[config.mk]
export PLATFORM = ihp-sg13g2
export DESIGN_NAME = alu_arbiter
export DESIGN_NICKNAME = d
export VERILOG_FILES = /design/src/rtl/alu_arbiter.sv
export SDC_FILE = /design/constraint.sdc
export NUM_CORES = 1
export LEC_CHECK = 0
export ABC_AREA = 1
export ABC_CLOCK_PERIOD_IN_PS = 2350
export BUFFER_PORTS_ARGS = -buffer_cell sg13g2_buf_4
export CAP_MARGIN = 20
export CORE_MARGIN = 24
export CORE_UTILIZATION = 45
export CTS_BUF_LIST = sg13g2_buf_4
export DETAILED_ROUTE_END_ITERATION = 12
export PLACE_DENSITY = 0.73
export SLEW_MARGIN = 25
export SYNTH_ARGS = -nofsm -noshare
export SYNTH_HDL_FRONTEND = slang
export SYNTH_SLANG_ARGS = --single-unit
export TNS_END_PERCENT = 5
[constraint.sdc]
create_clock -name clk -period 2.35 [get_ports clk]
set_clock_uncertainty 0.05 [all_clocks]
set_input_delay 0.47 -clock clk [delete_from_list [all_inputs] [get_ports clk]]
set_output_delay 0.47 -clock clk [all_outputs]
set_load 0.01 [all_outputs]
[src/rtl/alu_arbiter.sv]
// rtl/alu_arbiter.sv - two-requester round-robin sequencer for the shared ALU
//
// Purpose: accepts one operation at a time from two requesters, drives the
// combinational ALU from captured registers, waits a per-opcode settle time,
// registers the result and returns it to the requester that issued it.
//
// Ports:
//   clk, rst_n            clock, asynchronous active-low reset
//   reqN_valid/ready      operation handshake (ready only in IDLE, for the grantee)
//   reqN_a/b/op           operands and opcode (0=XOR 1=ADD 2=MUL low byte 3=SUB)
//   respN_valid/ready     result handshake
//   respN_data            result, held until the next result for that requester
//   alu_a/alu_b/alu_op    registered ALU inputs
//   alu_rout              combinational ALU result
//   busy                  high whenever not IDLE
//   done_count            completed responses, wraps
module alu_arbiter #(
  parameter int WIDTH       = 16,
  parameter int EXEC_CYCLES = 1,
  parameter int MUL_CYCLES  = 2
) (
  input  logic             clk,
  input  logic             rst_n,
  input  logic             req0_valid,
  output logic             req0_ready,
  input  logic [WIDTH-1:0] req0_a,
  input  logic [WIDTH-1:0] req0_b,
  input  logic [1:0]       req0_op,
  output logic             resp0_valid,
  output logic [WIDTH-1:0] resp0_data,
  input  logic             resp0_ready,
  input  logic             req1_valid,
  output logic             req1_ready,
  input  logic [WIDTH-1:0] req1_a,
  input  logic [WIDTH-1:0] req1_b,
  input  logic [1:0]       req1_op,
  output logic             resp1_valid,
  output logic [WIDTH-1:0] resp1_data,
  input  logic             resp1_ready,
  output logic [WIDTH-1:0] alu_a,
  output logic [WIDTH-1:0] alu_b,
  output logic [1:0]       alu_op,
  input  logic [WIDTH-1:0] alu_rout,
  output logic             busy,
  output logic [7:0]       done_count
);

  typedef enum logic [1:0] {IDLE, EXEC, RESP} state_e;

  state_e           state_q, state_d;
  logic [WIDTH-1:0] alu_a_q, alu_a_d;
  logic [WIDTH-1:0] alu_b_q, alu_b_d;
  logic [1:0]       alu_op_q, alu_op_d;
  logic             owner_q, owner_d;
  logic             rr_last_q, rr_last_d;
  logic [7:0]       cnt_q, cnt_d;
  logic             resp0_valid_q, resp0_valid_d;
  logic             resp1_valid_q, resp1_valid_d;
  logic [WIDTH-1:0] resp0_data_q, resp0_data_d;
  logic [WIDTH-1:0] resp1_data_q, resp1_data_d;
  logic [7:0]       done_count_q, done_count_d;

  logic             grant0, grant1;
  logic [WIDTH-1:0] result;
  logic [1:0]       sel_op;
  logic             resp_hs;

  // rr_last_q names the requester served most recently; on contention the
  // other one wins, so reset value 1 gives requester 0 the first grant.
  assign grant0     = req0_valid && (!req1_valid || rr_last_q);
  assign grant1     = req1_valid && (!req0_valid || !rr_last_q);
  assign req0_ready = (state_q == IDLE) && grant0;
  assign req1_ready = (state_q == IDLE) && grant1;

  // MUL only yields a valid low byte; the upper byte is forced to zero.
  assign result  = (alu_op_q == 2'd2) ? {{(WIDTH-8){1'b0}}, alu_rout[7:0]} : alu_rout;
  assign sel_op  = req1_ready ? req1_op : req0_op;
  assign resp_hs = owner_q ? (resp1_valid_q && resp1_ready) : (resp0_valid_q && resp0_ready);

  always_comb begin
    state_d       = state_q;
    alu_a_d       = alu_a_q;
    alu_b_d       = alu_b_q;
    alu_op_d      = alu_op_q;
    owner_d       = owner_q;
    rr_last_d     = rr_last_q;
    cnt_d         = cnt_q;
    resp0_valid_d = resp0_valid_q;
    resp1_valid_d = resp1_valid_q;
    resp0_data_d  = resp0_data_q;
    resp1_data_d  = resp1_data_q;
    done_count_d  = done_count_q;
    case (state_q)
      IDLE: begin
        if (req0_ready || req1_ready) begin
          alu_a_d   = req1_ready ? req1_a : req0_a;
          alu_b_d   = req1_ready ? req1_b : req0_b;
          alu_op_d  = sel_op;
          owner_d   = req1_ready;
          rr_last_d = req1_ready;
          cnt_d     = (sel_op == 2'd2) ? 8'(MUL_CYCLES) : 8'(EXEC_CYCLES);
          state_d   = EXEC;
        end
      end
      EXEC: begin
        cnt_d = cnt_q - 8'd1;
        if (cnt_q == 8'd1) begin
          if (owner_q) begin
            resp1_data_d  = result;
            resp1_valid_d = 1'b1;
          end else begin
            resp0_data_d  = result;
            resp0_valid_d = 1'b1;
          end
          state_d = RESP;
        end
      end
      RESP: begin
        if (resp_hs) begin
          resp0_valid_d = 1'b0;
          resp1_valid_d = 1'b0;
          done_count_d  = done_count_q + 8'd1;
          state_d       = IDLE;
        end
      end
      default: state_d = IDLE;
    endcase
  end

  always_ff @(posedge clk or negedge rst_n) begin
    if (!rst_n) begin
      state_q       <= IDLE;
      alu_a_q       <= '0;
      alu_b_q       <= '0;
      alu_op_q      <= 2'd0;
      owner_q       <= 1'b0;
      rr_last_q     <= 1'b1;
      cnt_q         <= 8'd0;
      resp0_valid_q <= 1'b0;
      resp1_valid_q <= 1'b0;
      resp0_data_q  <= '0;
      resp1_data_q  <= '0;
      done_count_q  <= 8'd0;
    end else begin
      state_q       <= state_d;
      alu_a_q       <= alu_a_d;
      alu_b_q       <= alu_b_d;
      alu_op_q      <= alu_op_d;
      owner_q       <= owner_d;
      rr_last_q     <= rr_last_d;
      cnt_q         <= cnt_d;
      resp0_valid_q <= resp0_valid_d;
      resp1_valid_q <= resp1_valid_d;
      resp0_data_q  <= resp0_data_d;
      resp1_data_q  <= resp1_data_d;
      done_count_q  <= done_count_d;
    end
  end

  assign alu_a       = alu_a_q;
  assign alu_b       = alu_b_q;
  assign alu_op      = alu_op_q;
  assign resp0_valid = resp0_valid_q;
  assign resp1_valid = resp1_valid_q;
  assign resp0_data  = resp0_data_q;
  assign resp1_data  = resp1_data_q;
  assign busy        = (state_q != IDLE);
  assign done_count  = done_count_q;

endmodule

# Yosys cells after proc, flatten, opt, wreduce, memory -nomap -nowiden
# Cells that the tools add are included.
classes:
  add_sub_neg: 2
  eq_ne: 10
  n_mux: 19
  bitwise: 1
  reduce_logical: 24
op_table:
  columns: ["operator", "count"]
  rows:
  - ["$mux 16", 3]
  - ["$pmux 8 s2", 1]
  - ["$mux 2", 5]
  - ["$reduce_and 3->1", 3]
  - ["$add 8x1->8 const B", 1]
  - ["$eq 8x1->1 const B", 1]
  - ["$mux 8", 1]
  - ["$ne 2x2->1 const B", 4]
  - ["$reduce_and 4->1", 2]
  - ["$sub 8x1->8 const B", 1]
  - ["$eq 2x2->1 const B", 3]
  - ["$logic_and 1x1->1", 6]
  - ["$mux 1", 6]
  - ["$pmux 2 s3", 1]
  - ["$reduce_and 2->1", 3]
  - ["$reduce_bool 2->1", 3]
  - ["$pmux 1 s2", 2]
  - ["$logic_not 1->1", 3]
  - ["$logic_or 1x1->1", 3]
  - ["$eq 2x1->1 const B", 1]
  - ["$logic_not 2->1", 1]
  - ["$ne 2x1->1 const B", 1]
  - ["$not 1->1", 1]
word_totals:
  reg_bits: 88
  inputBits: 90
  out_inout_bits: 79
  wordCells: 68

# Longest topological paths before layout
# Gate-level depths: netlist (run 1).
depth:
  word_depth: 9
  depth_mapped: 10
  ltp_nobuf: 9

# Worst setup path before layout (run 1)
# OpenSTA, ideal clock, no wires.
synth_path:
  path_type: "input port to output port"
  startpoint: "in req1_valid"
  endpoint: "out req0_ready"
  arrival_ns: 0.894
  t_required_ns: 1.830
  path_slack_ns: 0.936
  cell_stages: 5
  n_path_buf: 2
  path_cell_list: "inv_2 > o21ai_1 > nor2_1 > buf_4 > buf_1"
synth_via:
  elab_chain_cells: 4
synth_rtl:
  columns: ["element", "line_no", "text"]
  rows:
  - ["start: declaration", "32", "input logic req1_valid,"]
  - ["$logic_not 1->1", "70", "assign grant0 = req0_valid && (!req1_valid || rr_last_q);"]
  - ["$logic_or 1x1->1", "70", null]
  - ["$logic_and 1x1->1", "70", null]
  - ["$logic_and 1x1->1", "72", "assign req0_ready = (state_q == IDLE) && grant0;"]
  - ["end: declaration", "25", "output logic req0_ready,"]
# No other way between the ends.

# Worst setup path after layout (run 1)
layout_path:
  startpoint: "reg state_q[0]"
  endpoint: "out req1_ready"
layout_via:
  elab_chain_cells: 2
layout_rtl:
  columns: ["element", "line_no", "text"]
  rows:
  - ["start: declaration", "50", "state_e state_q, state_d;"]
  - ["start signal: assignment", "145", "state_q <= state_d;"]
  - ["$logic_not 2->1", "73", "assign req1_ready = (state_q == IDLE) && grant1;"]
  - ["$logic_and 1x1->1", "73", null]
  - ["end: declaration", "33", "output logic req1_ready,"]
# No other way between the ends.

==> results.md, run 1 <==
* Maximum level of the CTS H-tree at 4
* Worst supply voltage drop on vdd at roughly 3800 µV
* Fin cells at 619
* Initial standard-cell utilization of the core at ~47%
* Post-detailed-route wirelength per cell at a little under 30 µm
* Number of max-slew violations in the final report at 0
* Synth area leaders: dfrbpq_1 61%, o21ai_1 9.8%, nand2_1 7.7%
* Transition time of the tightest slew-check pin at between 300 and 400 ps
* Die Height at 173 µm
* Crit start category: flop
* Metal4 Wirelength at roughly 380 µm
* Number of top-level pins at about 170
* Max-capacitance violation count at 0
* Post-Syn Area at 0.00703 mm²
* TritonCTS clock tree: done
* Most frequent cells in the layout: 185 x buf_4, 88 x dfrbpq_1, 76 x o21ai_1
* Final Hold Fails at 0
* Cells resized by post-CTS repair at 0
* Worst setup slack after placement at 586 ps
* Final count of negative-setup-slack endpoints at 0
* Tapcell count at 0
* Largest fanout on the critical path at 8
* Starting DRT DRC Count at about 160
* Leading cell type in the layout, fill and taps excluded: buf_4
* Clock latency on the worst-skew pair at about 290 ps
* Detailed placement HPWL at 15.0 mm
* Number of clock buffers inserted by TritonCTS at 17
* Leak pwr at about 0.41 µW
* Clock share of power at between 20% and 30%
* First-pass GRT wire length at ~27 mm
* Share of the synthesized area in the top cell type at roughly three fifths
* Residual overflow from global routing at 0
* Sequential group share of total power at between 70% and 80%
* Vias after detailed routing at roughly 3500
* Number of global-route vias before repair at about 3900
* Worst path required time at about 1800 ps
* TritonRoute pass-1 iters at 4
* Number of nets with antenna violations after routing at 0
* Slowest stage cell on the critical path: nor2b_1
* Type of element capturing the critical path: primary output
* Sequential cell area in the final layout at between 0.004 and 0.005 mm²
* Worst Hold Class: flop to flop
* Number of antenna repair diodes at 0
* Seq cells post-synth at 88
* Cell Chain, Critical Path: nor2_2, nand2_1, nor2b_1, buf_4
* Clock Sink Count at 88
* Worst-case hold slack at between 200 and 250 ps
* Crit path time final at 1680 ps
* Share of the cycle needed by the critical path after routing at a little under three quarters
* Worst EP arrival at 1160 ps
* Buffers on Ports at 168
* PwrDens at ~280 mW/mm²
* Total Die Area at about 0.030 mm²
* Utilization after layout at about two thirds
* Top cell family by delay on the critical path: simple AND/OR/NAND/NOR gates
* Number of buffers inserted to repair setup after CTS at 0
* Number of hold buffers added after cts at 0
* Synthesis Warnings at 1
* Antenna violations before repair at 0
* Internal power at about 2300 µW
* Number of nets in the final layout at about 700
* Proportion of power drawn by combinational gates at approximately 6.6%
* Power spent charging and discharging nets at roughly 400 µW
* Floorplan core area at ~0.015 mm²
* Status: complete, but fails checks
* CTS clk-pin slew, worst paths at ~50 ps
* Sequential cell area fraction in the yosys report at around three fifths
* Dominant cell type by area after synthesis: dfrbpq_1
* Critical path type: flop to primary output
* Number of instances in the placed design at slightly below 600
* Area occupied by multi-input gates at 0.00219 mm²
* Post-route DRC violation count at 0
* Metal3 wire length at between 9 and 10 mm
* Share of total power consumed by net switching at between 10% and 20%
* Register-to-Register Setup Slack at about 850 ps
* Number of standard-cell rows in the floorplan at 32
* Delay of the slowest cell on the worst path at slightly below 300 ps
* Post-detailed-routing wire length at between 15 and 20 mm
* Total routing usage reported by global routing at under 10%
* Synth-to-Final Area Change at 39.4%
* Pins over their fanout limit at 1
* Routability cong. at between 0.6 and 0.7
* Cells after synthesis at 409
* DR vias/cell at roughly 5.6
* Violations in the final reports: fanout limit
* TNS Setup at 0 ps
* Fillcell total at ~730
* CP bufs+invs at 1
* Setup slack after layout at between 600 and 700 ps
* Mean post-synth cell area at roughly 17 µm²
* Largest net degree at the start of global routing at 17
* Syn nets at between 400 and 500
* Buffer type at the clock tree root: buf_4
* Die width at 173 µm
* Maximum buffer depth of the clock tree at 2
* Fraction of final layout cells with drive strength greater than 1 at about a third
* Netlist cell types at 25
* DRT Metal2 WL at ~8.0 mm
* Upper clock frequency limit at 597 MHz
* Worst max-slew margin expressed relative to the limit at a little under nine tenths
* RSZ-0062 raised after global routing: false
[worst register-to-register path, stage delays in order, from the launching register on]
cell	delay, ps
dfrbpq_1	220
nor2_2	100
nand2_1	60
nor2b_1	290
nor2_2	140
buf_1	180
inv_4	80
buf_1	180
o21ai_1	90
[layer usage]
metal | vias to the layer above | global-route usage [%]
Metal1 | 1825 | -
Metal2 | 1614 | 17.1
Metal3 | 55 | 15.7
Metal4 | 2 | 0
Metal5 | - | 0
[logic make-up after synthesis]
| kind of cell | count (synthesis) | share of synthesized area [%] |
|---|---|---|
| AND/OR/NAND/NOR | 124 | 13.9 |
| XOR/XNOR | 7 | 1.45 |
| AO/OA/AOI/OAI | 115 | 15.5 |
| buffers and inverters | 74 | 7.59 |
| multiplexers | 1 | 0.258 |
| flip-flops | 88 | 61.3 |
[sequential cells by signal, summed over array words and instances, names as in the netlist, 2 cells and up]
signal      cells
alu_a          16
alu_b          16
resp0_data     16
resp1_data     16
cnt_q           8
done_count      8
alu_op          2
state_q         2
[synth_stat cells (all sizes together)]
master	number
a21o	2
a21oi	16
a22oi	21
buf	21
dfrbpq	88
inv	53
mux2	1
nand2	76
nand2b	2
nand3	15
nand4	1
nor2	22
nor2b	5
nor3	3
o21ai	76
xnor2	6
xor2	1
[layout make-up]
cell class                 count  area share (%)
inverter                      53            3.05
clock buffer                  17            2.52
clock inverter                 8           0.444
multi-input combinational    247            22.3
sequential                    88            44.0
timing repair buffer         206            27.7
[through the flow]
stage / total power (µW) / cell area [µm²]
after global placement: 2130 / 9510
after floorplan: 1980 / 7030
after detailed placement: 2130 / 9510
final: 2710 / 9800
after global routing: 2800 / 9800
after CTS: 2730 / 9800
[path summary, 6_finish.rpt]
check | start | to | depth (start not counted)
setup / recovery | state_q[0]$_DFFE_PN0P_ | req1_ready | 4
hold / removal | done_count[7]$_DFFE_PN0P_ | done_count[7]$_DFFE_PN0P_ | 1
setup reg to reg | state_q[0]$_DFFE_PN0P_ | alu_a[13]$_DFFE_PN0P_ | 8
hold reg to reg | done_count[7]$_DFFE_PN0P_ | done_count[7]$_DFFE_PN0P_ | 1
max in group asynchronous | rst_n | alu_a[10]$_DFFE_PN0P_ | 4
min in group asynchronous | rst_n | cnt_q[7]$_DFFE_PN0P_ | 1
[power groups by stage]
stage	Clock, µW	Combinational (µW)	Sequential [µW]
finish	604	180	1930
floorplan	0	25.4	1950
global route	680	193	1930
detailed placement	0	181	1950
global placement	0	179	1950
CTS	623	182	1930
No activity file was read; power rests on OpenSTA's default activity.
==> run 2: changes to the inputs <==
Settings changed: ABC_AREA 1 to 0, ABC_CLOCK_PERIOD_IN_PS 2350 to 1400, PLACE_DENSITY 0.73 to 0.76.
Clock period 2.35 ns to 1.4 ns, I/O delays scaled along.
==> run 2 against run 1 <==
The run still ends with fanout limit unresolved. Via count fell by 12%. Power rose to 3.6 times the previous value. Combinational power rose to 18 times the previous value. Sequential cell count did not move. Register-to-register slack got worse by 750 ps. Cell area rose by 1.9%. Sequential power rose to 2.8 times the previous value. Global-route usage fell by 0.52 points. Setup slack got worse by 580 ps. Hold slack got worse by 150 ps. Die area rose by 0.17%. Clock power rose by 67%.
==> results.md, run 2 <==
* Status: complete, but fails checks
* Violations in the final reports: fanout limit
* Slowest stage cell on the critical path: dfrbpq_2
* Final Hold Fails at 0 (unchanged)
* Vias after detailed routing at 3064 (-12%)
* Starting DRT DRC Count at 167 (+2.5%)
* TritonRoute pass-1 iters at 4 (unchanged)
* PwrDens at 969 mW/mm² (+250%)
* Fin cells at 548 (-11%)
* Final Total Pwr at 9680 µW (+260%)
* Number of standard-cell rows in the floorplan at 32 (unchanged)
* First-pass GRT wire length at 25.4 mm (-7.5%)
* Number of top-level pins at 169 (unchanged)
* CTS clk-pin slew, worst paths at 50 ps (about the same)
* CP bufs+invs at 2 (+1)
* Critical path type: flop to primary output
* Share of the synthesized area in the top cell type at 61.2% (-0.14 points)
* Delay of the slowest cell on the worst path at 230 ps (-60 ps)
* Number of max-slew violations in the final report at 0 (unchanged)
* RSZ-0062 raised after global routing: false
* Mean post-synth cell area at 21.8 µm² (+27%)
* Tapcell count at 0 (unchanged)
* Dominant cell type by area after synthesis: dfrbpq_1
* Post-detailed-routing wire length at 17.2 mm (-4.2%)
* Total routing usage reported by global routing at 7.66% (-0.52 points)
* Crit path time final at 1310 ps
* Residual overflow from global routing at 0 (unchanged)
* Leading cell type in the layout, fill and taps excluded: buf_4
* Utilization after layout at 66.2% (+1.2 points)
* TNS Setup at 0 ps (unchanged)
* Number of hold buffers added after cts at 0 (unchanged)
* CP most frequent cell: buf_4
* Most used standard cells in the synthesized netlist: 88 x dfrbpq_1, 61 x mux2_1, 52 x nand2_1
* Cell Chain, Critical Path: nor4_1, buf_4, buf_4
* Total Die Area at 0.0300 mm² (+0.17%)
* Post-detailed-route wirelength per cell at 31.3 µm (+8.2%)
* Clock Sink Count at 88 (unchanged)
* Buffer type at the clock tree root: buf_4
* Die width at 173 µm (about the same)
* Top cell family by delay on the critical path: buffers and inverters
* Leak pwr at 0.404 µW (-1.5%)
* Maximum buffer depth of the clock tree at 2 (unchanged)
* Synth-to-Final Area Change at 41.8%
* Worst path required time at 1070 ps (-760 ps)
* Synth area leaders: dfrbpq_1 61%, mux2_1 16%, nand2_1 5.4%
* Initial standard-cell utilization of the core at 46.7% (+0.11 points)
* Worst supply voltage drop on vdd at 15200 µV (+300%)
* DR vias/cell at 5.59 (-1.0%)
* Crit start category: flop
* Area occupied by multi-input gates at 0.00251 mm² (+15%)
* Syn nets at 413 (-17%)
* Number of nets in the final layout at 632 (-10%)
* Detailed placement HPWL at 14.3 mm (-4.4%)
* Share of the cycle needed by the critical path after routing at between 90 and 100%
* Cells after synthesis at 323 (-21%)
* Antenna violations before repair at 0 (unchanged)
* Worst Hold Class: primary input to flop
* Number of nets with antenna violations after routing at 0 (unchanged)
* Die Height at 173 µm (about the same)
* Max-capacitance violation count at 0 (unchanged)
* Largest fanout on the critical path at 8 (unchanged)
* Most frequent cell after synthesis: dfrbpq_1
* Worst max-slew margin expressed relative to the limit at 90.5% (+4.6 points)
* Type of element capturing the critical path: primary output
* Most instantiated flip-flop cell in the synthesis netlist: dfrbpq_1
* Fraction of final layout cells with drive strength greater than 1 at 36.9% (+5.2 points)
* Number of instances in the placed design at 522 (-12%)
* Sequential cell area fraction in the yosys report at 61.2% (-0.14 points)
* Clock latency on the worst-skew pair at 290 ps (about the same)
* Number of antenna repair diodes at 0 (unchanged)
* Largest net degree at the start of global routing at 17 (unchanged)
* Pins over their fanout limit at 1 (unchanged)
* Number of clock buffers inserted by TritonCTS at 17 (unchanged)
* Sequential cell area in the final layout at 0.00431 mm² (about the same)
* Number of global-route vias before repair at 3335 (-15%)
* Worst EP arrival at 980 ps (-180 ps)
* Routability cong. at 0.596 (-0.91%)
* Synthesis Warnings at 1 (unchanged)
* Netlist cell types at 29 (+16%)
* Upper clock frequency limit at ~770 MHz
* Post-route DRC violation count at 0 (unchanged)
* Post-Syn Area at 0.00705 mm² (+0.23%)
* Seq cells post-synth at 88 (unchanged)
* Most frequent cells in the layout: 188 x buf_4, 86 x dfrbpq_1, 61 x mux2_1
* Transition time of the tightest slew-check pin at 237 ps (-116 ps)
* Final count of negative-setup-slack endpoints at 0 (unchanged)
* Fillcell total at 711 (-3.0%)
* Maximum level of the CTS H-tree at 4 (unchanged)
* Buffers on Ports at 168 (unchanged)
* TritonCTS clock tree: done
* Floorplan core area at 0.0151 mm² (unchanged)
==> run 2: changes by cell type after synthesis, sizes merged, moves of 6 or more <==
cell,change
nand2b,+7
a21oi,-11
and2,+10
nand2,-24
buf,-6
o21ai,-64
nand3,-10
inv,-43
mux2,+60
nor2,-18
==> run 2: where the power goes <==
part           internal, µW  total [µW]  switching [µW]
Combinational          1950        3270            1310
Clock                   460        1010             552
Sequential             4920        5400             483
==> run 2: cell families after synthesis <==
kind of cell,share of synthesized area (%)
muxes,15.7
and+or+nand+nor,12.1
buffers and inverters,3.19
AOI/OAI and AO/OA,5.94
DFF,61.2
xor gates and xnor gates,1.85
==> run 2: area by class of cell <==
type	count	share of cell area (%)
sequential	88	43.2
timing repair buffer	215	28.2
multi-input combinational	210	25.1
clock buffer	17	2.47
inverter	10	0.563
clock inverter	8	0.436
==> run 2: worst reg2reg max path: stages (launching register included) <==
cell	delay, ps
dfrbpq_1	210
or4_1	220
nor4_2	160
and4_1	210
buf_2	150
mux2_1	180
==> run 2: final timing paths <==
check | from | end | slack, ps | cells past startpoint
max in group asynchronous | rst_n | alu_b[14]$_DFFE_PN0P_ | 710 | 3
setup reg to reg | cnt_q[4]$_DFFE_PN0P_ | resp0_data[0]$_DFFE_PN0P_ | 100 | 5
hold reg to reg | done_count[7]$_DFFE_PN0P_ | done_count[7]$_DFFE_PN0P_ | 240 | 1
min in group asynchronous | rst_n | state_q[0]$_DFFE_PN0P_ | 260 | 2
hold / removal | req1_b[7] | alu_b[7]$_DFFE_PN0P_ | 100 | 3
setup / recovery | state_q[1]$_DFFE_PN0P_ | req1_ready | 90 | 3
==> run 2: per-layer routing <==
metal	vias up	wire [µm]	global-route usage (%)
Metal1	1638	-	-
Metal2	1385	7890	16.5
Metal3	41	9130	14.2
Metal4	0	159	0
Metal5	-	0	0
==> run 2: through the flow <==
step / hold slack, ps / instance area (µm²) / setup slack [ps]
2_1_floorplan: 230 / 7050 / 101
3_3_place_gp: 224 / 9670 / 85.0
3_5_place_dp: 229 / 9670 / 43.2
4_1_cts: 75.7 / 9960 / 3.90
5_1_grt: 63.5 / 9990 / 5.13
6_report: 96.9 / 9990 / 92.8
==> run 2: what timing repair did <==
item                                    CTS  global route
endpoints found under the setup margin    0            32
setup buffers                             0             1
resized for setup                         0             6
==> run 3: changes to the inputs <==
Settings changed: ABC_AREA 0 to 1, PLACE_DENSITY 0.76 to 0.78.
==> run 3 against run 2 <==
The run still ends with fanout limit unresolved. Power fell by 53%. Clock power hardly changed. Register-to-register slack gained 60 ps. Combinational power down 91%. Die area shrank 0.17%. Critical path type unchanged. Largest power group unchanged.
==> results.md, run 3 (synthesis results as in run 1) <==
* RSZ-0062 raised after global routing: false
* Top sig layer: Metal4
* Number of clock buffers inserted by TritonCTS at 17 (unchanged)
* Vias after detailed routing at 3554 (+16%)
* Die width at 173 µm (about the same)
* Floorplan core area at 0.0151 mm² (unchanged)
* Largest fanout on the critical path at 7 (-1)
* Residual overflow from global routing at 0 (unchanged)
* Final Total Pwr at 4560 µW (-53%)
* Post-detailed-route wirelength per cell at 28.6 µm (-8.8%)
* Worst supply voltage drop on vdd at 13900 µV (-8.5%)
* Starting DRT DRC Count at 154 (-7.8%)
* Largest net degree at the start of global routing at 17 (unchanged)
* Power spent charging and discharging nets at 695 µW (-70%)
* Type of element capturing the critical path: primary output
* Transition time of the tightest slew-check pin at 262 ps (+24.1 ps)
* CTS clk-pin slew, worst paths at 50 ps (about the same)
* Sequential group share of total power at 70.9% (+15 points)
* Clock Sink Count at 88 (unchanged)
* Number of nets in the final layout at 720 (+14%)
* Share of total power consumed by net switching at 15.2% (-9.0 points)
* TritonRoute pass-1 iters at 4 (unchanged)
* Leading cell type in the layout, fill and taps excluded: buf_4
* Fillcell total at 722 (+1.5%)
* Destination of the critical timing path: req1_ready
* Clock latency on the worst-skew pair at 290 ps (about the same)
* Final count of negative-setup-slack endpoints at 0 (unchanged)
* Worst max-slew margin expressed relative to the limit at 89.6% (-0.96 points)
* Initial standard-cell utilization of the core at 46.6% (-0.11 points)
* Post-route DRC violation count at 0 (unchanged)
* DR vias/cell at 5.59 (about the same)
* Worst setup slack after placement at 9.85 ps (-33.3 ps)
* Startpoint of the worst-slack reg-to-reg timing path: cnt_q[2]$_DFFE_PN0P_
* Internal power at 3860 µW (-47%)
* Maximum buffer depth of the clock tree at 2 (unchanged)
* Maximum level of the CTS H-tree at 4 (unchanged)
* Final Hold Fails at 0 (unchanged)
* Crit path time final at 1310 ps (+7.56 ps)
* Most frequent cells in the layout: 185 x buf_4, 87 x dfrbpq_1, 76 x o21ai_1
* Buffers on Ports at 168 (unchanged)
* Die Height at 173 µm (about the same)
* Destination of the worst register-to-register timing path: resp0_data[13]$_DFFE_PN0P_
* First-pass GRT wire length at 27.1 mm (+6.7%)
* Post-route cell area at 0.00998 mm² (-0.13%)
* Register-to-Register Setup Slack at 160 ps (+60 ps)
* Number of antenna repair diodes at 0 (unchanged)
* Number of top-level pins at 169 (unchanged)
* TNS Setup at 0 ps (unchanged)
* Critical path type: flop to primary output
* Clock share of power at 22.3% (+12 points)
* Post-detailed-routing wire length at 18.2 mm (+5.8%)
* Leak pwr at 0.403 µW (-0.22%)
* Crit start category: flop
* Buffer type at the clock tree root: buf_4
* DRT Metal2 WL at 8.47 mm (+7.4%)
* Setup slack after layout at 85.3 ps (-7.56 ps)
* Worst path required time at 1070 ps (about the same)
* Proportion of power drawn by combinational gates at 6.7% (-27 points)
* Status: complete, but fails checks
* Number of global-route vias before repair at 3809 (+14%)
* Worst reg-to-reg path cell count at 7 (+2)
* Metal3 wire length at 9.41 mm (+3.1%)
* Number of max-slew violations in the final report at 0 (unchanged)
* Worst Hold Class: primary input to flop
* Routability cong. at 0.595 (about the same)
* Total Die Area at 0.0299 mm² (-0.17%)
* Detailed placement HPWL at 15.3 mm (+7.1%)
* TritonCTS clock tree: done
* Antenna violations before repair at 0 (unchanged)
* Worst-case hold slack at 128 ps (+31.4 ps)
* Upper clock frequency limit at 761 MHz (-0.57%)
* Pins over their fanout limit at 1 (unchanged)
* Total routing usage reported by global routing at 8.11% (+0.45 points)
* Beginning of the critical path: state_q[1]$_DFFE_PN0P_
* Number of standard-cell rows in the floorplan at 32 (unchanged)
* Synth-to-Final Area Change at 41.9%
* Metal4 Wirelength at 290 µm (+82%)
* Share of the cycle needed by the critical path after routing at 93.9% (+0.54 points)
* Placed Instance Area at 0.00966 mm² (-0.15%)
* Fraction of final layout cells with drive strength greater than 1 at 32.4% (-4.5 points)
* Violations in the final reports: fanout limit
* Number of nets with antenna violations after routing at 0 (unchanged)
* Worst EP arrival at 980 ps (about the same)
* PwrDens at 457 mW/mm² (-53%)
* Tapcell count at 0 (unchanged)
* Max-capacitance violation count at 0 (unchanged)
run 3: cell count changes in the layout (fill, tap and decap cells not counted), moves of 3 or more:
cell	before	now
a21oi_1	5	16
and2_1	10	0
nor2_2	1	4
nor2_1	3	18
nand2b_1	9	2
nand3_1	5	15
nand2_1	52	75
buf_4	188	185
o21ai_1	12	76
mux2_1	61	1
buf_1	35	47
buf_2	9	6
inv_1	17	57
run 3: stage by stage:
| step | std cells | utilization, % |
|---|---|---|
| 2_1_floorplan | 409 | - |
| 3_3_place_gp | 609 | 63.9 |
| 3_5_place_dp | 610 | 64.0 |
| 4_1_cts | 635 | 66.0 |
| 5_1_grt | 636 | 66.1 |
| 6_report | 636 | 66.1 |
run 3: repair_timing:
item | 4_1_cts | 5_1_grt
gates resized for setup | 3 | 2
setup buffers | 0 | 1
pin swaps | 0 | 1
hold buffers | 0 | 0
setup endpoints to repair | 2 | 2
run 3: cell type report:
type	count	area (µm²)	area share, %
clock buffer	17	247	2.47
clock inverter	8	43.5	0.436
inverter	53	299	3.00
multi-input combinational	247	2190	22.0
sequential	88	4310	43.2
timing repair buffer	223	2880	28.9
run 3: worst min path at each step:
stage / startpoint / end / cells past startpoint
after floorplan: cnt_q[7]$_DFFE_PN0P_ / cnt_q[7]$_DFFE_PN0P_ / 2
after global placement: done_count[7]$_DFFE_PN0P_ / done_count[7]$_DFFE_PN0P_ / 1
after detailed placement: done_count[7]$_DFFE_PN0P_ / done_count[7]$_DFFE_PN0P_ / 1
after CTS: alu_rout[3] / resp1_data[3]$_DFFE_PN0P_ / 3
after global routing: alu_rout[3] / resp1_data[3]$_DFFE_PN0P_ / 3
final: alu_rout[12] / resp0_data[12]$_DFFE_PN0P_ / 3
run 3: per-layer routing:
layer,global-route usage [%],vias to the layer above
Metal5,0,-
Metal4,0.0728,0
Metal3,14.8,53
Metal2,17.7,1638
Metal1,-,1863
run 3: power groups by stage:
stage	combinational [µW]	sequential [µW]	clock [µW]
2_1_floorplan	42.6	3280	0
3_3_place_gp	300	3270	0
3_5_place_dp	307	3270	0
4_1_cts	309	3230	1030
5_1_grt	330	3230	1130
6_report	306	3230	1020
run 3: critical path, stage by stage (launching register included):
cell,delay (ps)
dfrbpq_1,200
nor2_2,90
nand2_1,80
nor2b_2,110
buf_8,110
buf_4,90
